`config.mk`:
```
export PLATFORM = ihp-sg13g2
export DESIGN_NAME = amba3_apb_reg_slave
export DESIGN_NICKNAME = d
export VERILOG_FILES = /design/src/rtl/amba3_apb_reg_slave.sv
export SDC_FILE = /design/constraint.sdc
export NUM_CORES = 1
export LEC_CHECK = 0
export BUFFER_PORTS_ARGS = -buffer_cell sg13g2_buf_2
export CORE_AREA = 18 18 452 455
export DETAILED_ROUTE_END_ITERATION = 8
export DIE_AREA = 0 0 470 473
export HOLD_SLACK_MARGIN = 0.06
export PLACE_DENSITY = 0.48
export SLEW_MARGIN = 30
export SYNTH_ARGS = -nofsm -noshare
export SYNTH_HDL_FRONTEND = slang
export SYNTH_SLANG_ARGS = --single-unit
```
`constraint.sdc`:
```
create_clock -name pclk -period 3.56 [get_ports pclk]
set_input_delay 0.534 -clock pclk [delete_from_list [all_inputs] [get_ports pclk]]
set_output_delay 0.534 -clock pclk [all_outputs]
set_load 0.02 [all_outputs]
```
`src/rtl/amba3_apb_reg_slave.sv`:
```
// APB3 register-file slave: REG_NUM registers of DATA_SIZE bits with a fixed
// number of wait states before the single-cycle PREADY completion.
module amba3_apb_reg_slave #(
    parameter int ADDR_SIZE   = 32,
    parameter int DATA_SIZE   = 32,
    parameter int REG_NUM     = 16,
    parameter int WAIT_CYCLES = 0
) (
    input  logic                          pclk,
    input  logic                          preset,
    input  logic [ADDR_SIZE-1:0]          paddr,
    input  logic                          psel,
    input  logic                          penable,
    input  logic                          pwrite,
    input  logic [DATA_SIZE-1:0]          pwdata,
    output logic                          pready,
    output logic [DATA_SIZE-1:0]          prdata,
    output logic [REG_NUM*DATA_SIZE-1:0]  reg_q,
    output logic [REG_NUM-1:0]            wr_pulse
);

    // Handshake: a transfer starts when psel=1, penable=0 is sampled in IDLE.
    // The slave then holds pready low for WAIT_CYCLES cycles and raises it for
    // exactly one cycle; the master must keep psel high until that cycle ends,
    // otherwise the transfer is dropped without side effects.

    localparam int IDX_W = $clog2(REG_NUM);
    localparam logic [3:0] WAIT_INIT = 4'(WAIT_CYCLES);
    localparam logic [REG_NUM-1:0] ONE_HOT_0 = {{(REG_NUM-1){1'b0}}, 1'b1};

    typedef enum logic [1:0] {
        S_IDLE,
        S_WAIT,
        S_ACCESS
    } state_t;

    state_t               state;
    logic [3:0]           count;
    logic [IDX_W-1:0]     idx_l;
    logic                 wr_l;
    logic                 hit_l;
    logic [DATA_SIZE-1:0] wdata_l;
    logic [DATA_SIZE-1:0] regs [REG_NUM];

    logic [IDX_W-1:0]     idx_in;
    logic                 hit_in;
    logic [IDX_W-1:0]     rd_idx;
    logic                 rd_hit;
    logic                 rd_wr;
    logic [DATA_SIZE-1:0] rd_val;

    assign idx_in = paddr[IDX_W+1:2];
    assign hit_in = ((paddr >> (IDX_W + 2)) == '0);

    // With no wait states the read value is captured on the setup edge itself,
    // before the latched copies are valid, so select the live bus in IDLE.
    always_comb begin
        rd_idx = idx_l;
        rd_hit = hit_l;
        rd_wr  = wr_l;
        if (state == S_IDLE) begin
            rd_idx = idx_in;
            rd_hit = hit_in;
            rd_wr  = pwrite;
        end
        rd_val = '0;
        if (!rd_wr && rd_hit) begin
            rd_val = regs[rd_idx];
        end
    end

    always_ff @(posedge pclk) begin
        if (preset) begin
            state    <= S_IDLE;
            count    <= '0;
            pready   <= 1'b0;
            prdata   <= '0;
            wr_pulse <= '0;
            idx_l    <= '0;
            wr_l     <= 1'b0;
            hit_l    <= 1'b0;
            wdata_l  <= '0;
            for (int i = 0; i < REG_NUM; i++) begin
                regs[i] <= '0;
            end
        end else begin
            pready   <= 1'b0;
            prdata   <= '0;
            wr_pulse <= '0;
            case (state)
                S_IDLE: begin
                    if (psel && !penable) begin
                        idx_l   <= idx_in;
                        wr_l    <= pwrite;
                        hit_l   <= hit_in;
                        wdata_l <= pwdata;
                        if (WAIT_CYCLES > 0) begin
                            state <= S_WAIT;
                            count <= WAIT_INIT;
                        end else begin
                            state  <= S_ACCESS;
                            pready <= 1'b1;
                            prdata <= rd_val;
                        end
                    end
                end
                S_WAIT: begin
                    if (!psel) begin
                        state <= S_IDLE;
                        count <= '0;
                    end else if (count == 4'd1) begin
                        state  <= S_ACCESS;
                        count  <= '0;
                        pready <= 1'b1;
                        prdata <= rd_val;
                    end else begin
                        count <= count - 4'd1;
                    end
                end
                S_ACCESS: begin
                    state <= S_IDLE;
                    if (psel && wr_l && hit_l) begin
                        regs[idx_l] <= wdata_l;
                        wr_pulse    <= ONE_HOT_0 << idx_l;
                    end
                end
                default: state <= S_IDLE;
            endcase
        end
    end

    for (genvar g = 0; g < REG_NUM; g++) begin : g_reg_q
        assign reg_q[g*DATA_SIZE +: DATA_SIZE] = regs[g];
    end

endmodule
```
==> results.sh <==
export IMPL_gp_congestion=0.571
export IMPL_drv_cap=0
export IMPL_whs_path_depth=2
export IMPL_synth_warnings=1
export IMPL_area_sequential_um2=29400
export IMPL_fin_skew_ps=16.5
export IMPL_vias_per_cell=5.61
export IMPL_io_pins=630
export IMPL_r2r_setup_slack_ps=1230
export IMPL_fin_tns_setup_ps=0
export IMPL_ir_worst_vdd_v=0.00400
export IMPL_tap_cells=0
export IMPL_die_area_um2=222000
export IMPL_dr_pass1_iters=4
export IMPL_ys_ff_latch=600
export IMPL_cts_tree="built"
export IMPL_clk_path_buf_depth=3
export IMPL_relSlewSlack=0.645
export IMPL_setup_viol=0
export IMPL_nNetsFinal=4122
export IMPL_endpoint_kind="flip-flop"
export IMPL_area_growth_pct=21.5
export IMPL_fin_crit_sh=0.655
export IMPL_hold_viol=0
export IMPL_worst_slew_pin_slew_ps=890
export IMPL_routedWlPerCell_um=43.2
export IMPL_rr_worst_depth=8
export IMPL_htree_levels=4
export IMPL_drv_fanout=1
export IMPL_clock_latency_ps=360
export IMPL_hpwl_mm=140
export IMPL_fmax_mhz=429
export IMPL_drc=0
export IMPL_path_clk_slew_ps=30
export IMPL_start_util=0.297
export IMPL_timing_final_ws_setup_ps=1230
export IMPL_place_ws_ps=984
export IMPL_cts_setup_buffers=0
export IMPL_synth_area_per_cell_um2=21.1
export IMPL_cts_root_buf="buf_16"
export IMPL_path_max_fanout=8
export IMPL_grt_antenna_before_repair=4
export IMPL_hold_path_class="reg -> reg"
export IMPL_cts_made_buffers=92
export IMPL_wirelength_mm=175
export IMPL_cp_arrival_ps=2550
export IMPL_grt_pass1_vias=23400
export IMPL_grt_overflow=0
export IMPL_start_kind="flip-flop"
export IMPL_syn_cell_area_um2=56000
export IMPL_cts_sinks=600
export IMPL_holdWs_ps=302
export IMPL_criticalPathCategory="reg -> reg"
export IMPL_filler_cell_count=12000
export IMPL_power_density_nw_per_um2=235
export IMPL_drt_iter0_markers=1057
export IMPL_outcome="finished with violations"
export IMPL_core_area_um2=188000
export IMPL_multiInputGateArea_um2=21200
export IMPL_grt_start_max_net_pins=17
export IMPL_antenna_cells=0
export IMPL_cp_data_required_time_ps=3780
export IMPL_port_buffers=627
export IMPL_grt_total_usage=0.0999
export IMPL_ant_nets=0
export IMPL_cts_resized_gates=0
export IMPL_num_rows=115
export IMPL_period_needed_ps=2330
export IMPL_dieHeight_um=473
export IMPL_synthDistinctLibCells=30
export IMPL_slew_violations=0
export IMPL_synth_top_flop_cell="dfrbpq_1"
export IMPL_synthCells=2658
export IMPL_ctsHoldBuffers=0
export IMPL_rsz0062_at_grt="false"
export IMPL_seq_area_frac_synth=0.525
export IMPL_die_x_um=470
export IMPL_grt_pass1_wl_mm=236
export IMPL_drive_gt1_frac=0.193
export IMPL_violations="max-fanout violations"
export IMPL_vias=22700
export IMPL_p_leak_nw=7860
[routing by layer]
layer	wire length (µm)	vias to the layer above	track usage
Metal2	92000	10700	0.240
Metal1	-	11800	-
Metal5	190	-	0.000258
Metal3	81200	255	0.167
Metal4	2020	10	0.000188
[critical path, stage by stage, from the launching register on]
cell,delay [ps]
dfrbpq_1,220
buf_1,190
buf_1,190
nand2_1,130
o21ai_1,710
buf_2,400
buf_1,150
a22oi_1,100
a21oi_1,110
[area by class of cell]
type / count / area share
multi-input combinational: 1724 / 0.312
sequential: 600 / 0.432
tie: 600 / 0.0640
clock buffer: 97 / 0.0646
timing repair buffer: 1003 / 0.125
inverter: 32 / 0.00256
[state kept, by name (all words and copies together) (netlist names)]
| register | flops |
|---|---|
| idx_l | 4 |
| wr_l | 1 |
| regs | 512 |
| hit_l | 1 |
| pready | 1 |
| wr_pulse | 16 |
| wdata_l | 32 |
| prdata | 32 |
| state | 1 |
[power by group]
| part | internal [mW] | switching [mW] | total (mW) |
|---|---|---|---|
| combinational | 0.316 | 0.377 | 0.694 |
| clock | 3.96 | 2.18 | 6.15 |
| sequential | 9.16 | 0.0155 | 9.17 |
[cells by family after synthesis]
family,share of synthesized area
AND/OR/NAND/NOR,0.140
buffers and inverters,0.0968
AO/OA/AOI/OAI,0.0665
flip-flops,0.525
multiplexers,0.172
other,0.000130
[through the flow]
| stage | area, µm² | instances | power [mW] | utilization |
|---|---|---|---|---|
| floorplan | 60400 | 3257 | 9.75 | - |
| CTS | 68100 | 4056 | 16.1 | 0.361 |
| finish | 68100 | 4056 | 16.0 | 0.361 |
| detailed placement | 63700 | 3959 | 9.94 | 0.338 |
| global route | 68100 | 4056 | 16.4 | 0.361 |
| global placement | 63700 | 3959 | 9.94 | 0.338 |
[cell usage after synthesis, types with 4 or more instances]
cell	instances	area [µm²]
buf_1	135	980
nor4_1	6	65.3
a21o_1	4	50.8
dfrbpq_1	600	29400
buf_16	49	2220
buf_2	39	354
mux2_1	283	5130
nand2_1	341	2470
a21oi_1	70	635
nand2b_1	261	2370
nand4_1	7	76.2
and2_1	11	99.8
inv_1	32	174
a22oi_1	61	662
mux4_1	118	4500
nor2_1	26	189
buf_8	62	1460
nor4_2	4	87.1
nor3_1	4	36.3
or2_1	10	90.7
nand3b_1	4	50.8
nand2_2	8	87.1
nor2b_1	240	2180
o21ai_1	262	2380
buf_4	16	232
[final timing paths]
path | startpoint | end
setup reg to reg | state[1]$_SDFFE_PP0P_ | prdata[8]$_SDFF_PP0_
hold / removal | wdata_l[14]$_SDFFE_PP0P_ | regs[10][14]$_SDFFCE_PN0P_
setup / recovery | state[1]$_SDFFE_PP0P_ | prdata[8]$_SDFF_PP0_
hold reg to reg | wdata_l[14]$_SDFFE_PP0P_ | regs[10][14]$_SDFFCE_PN0P_
[cells in the final DEF, fill, tap and decap left out, types with 4 or more instances in the layout]
master,Yosys,final
a21o_1,4,4
nand2b_1,261,261
nor4_2,4,4
nor3_1,4,4
mux4_1,118,118
nand2_2,8,8
and2_1,11,11
a22oi_1,61,61
nand3b_1,4,4
buf_1,135,331
buf_4,16,5
inv_1,32,32
nand2_1,341,341
tiehi,1,600
nor2b_1,240,240
buf_2,39,666
o21ai_1,262,262
nor4_1,6,6
buf_16,49,97
nand4_1,7,7
or2_1,10,10
dfrbpq_1,600,600
mux2_1,283,283
nor2_1,26,26
a21oi_1,70,70
(Power assumes the default switching activity.)
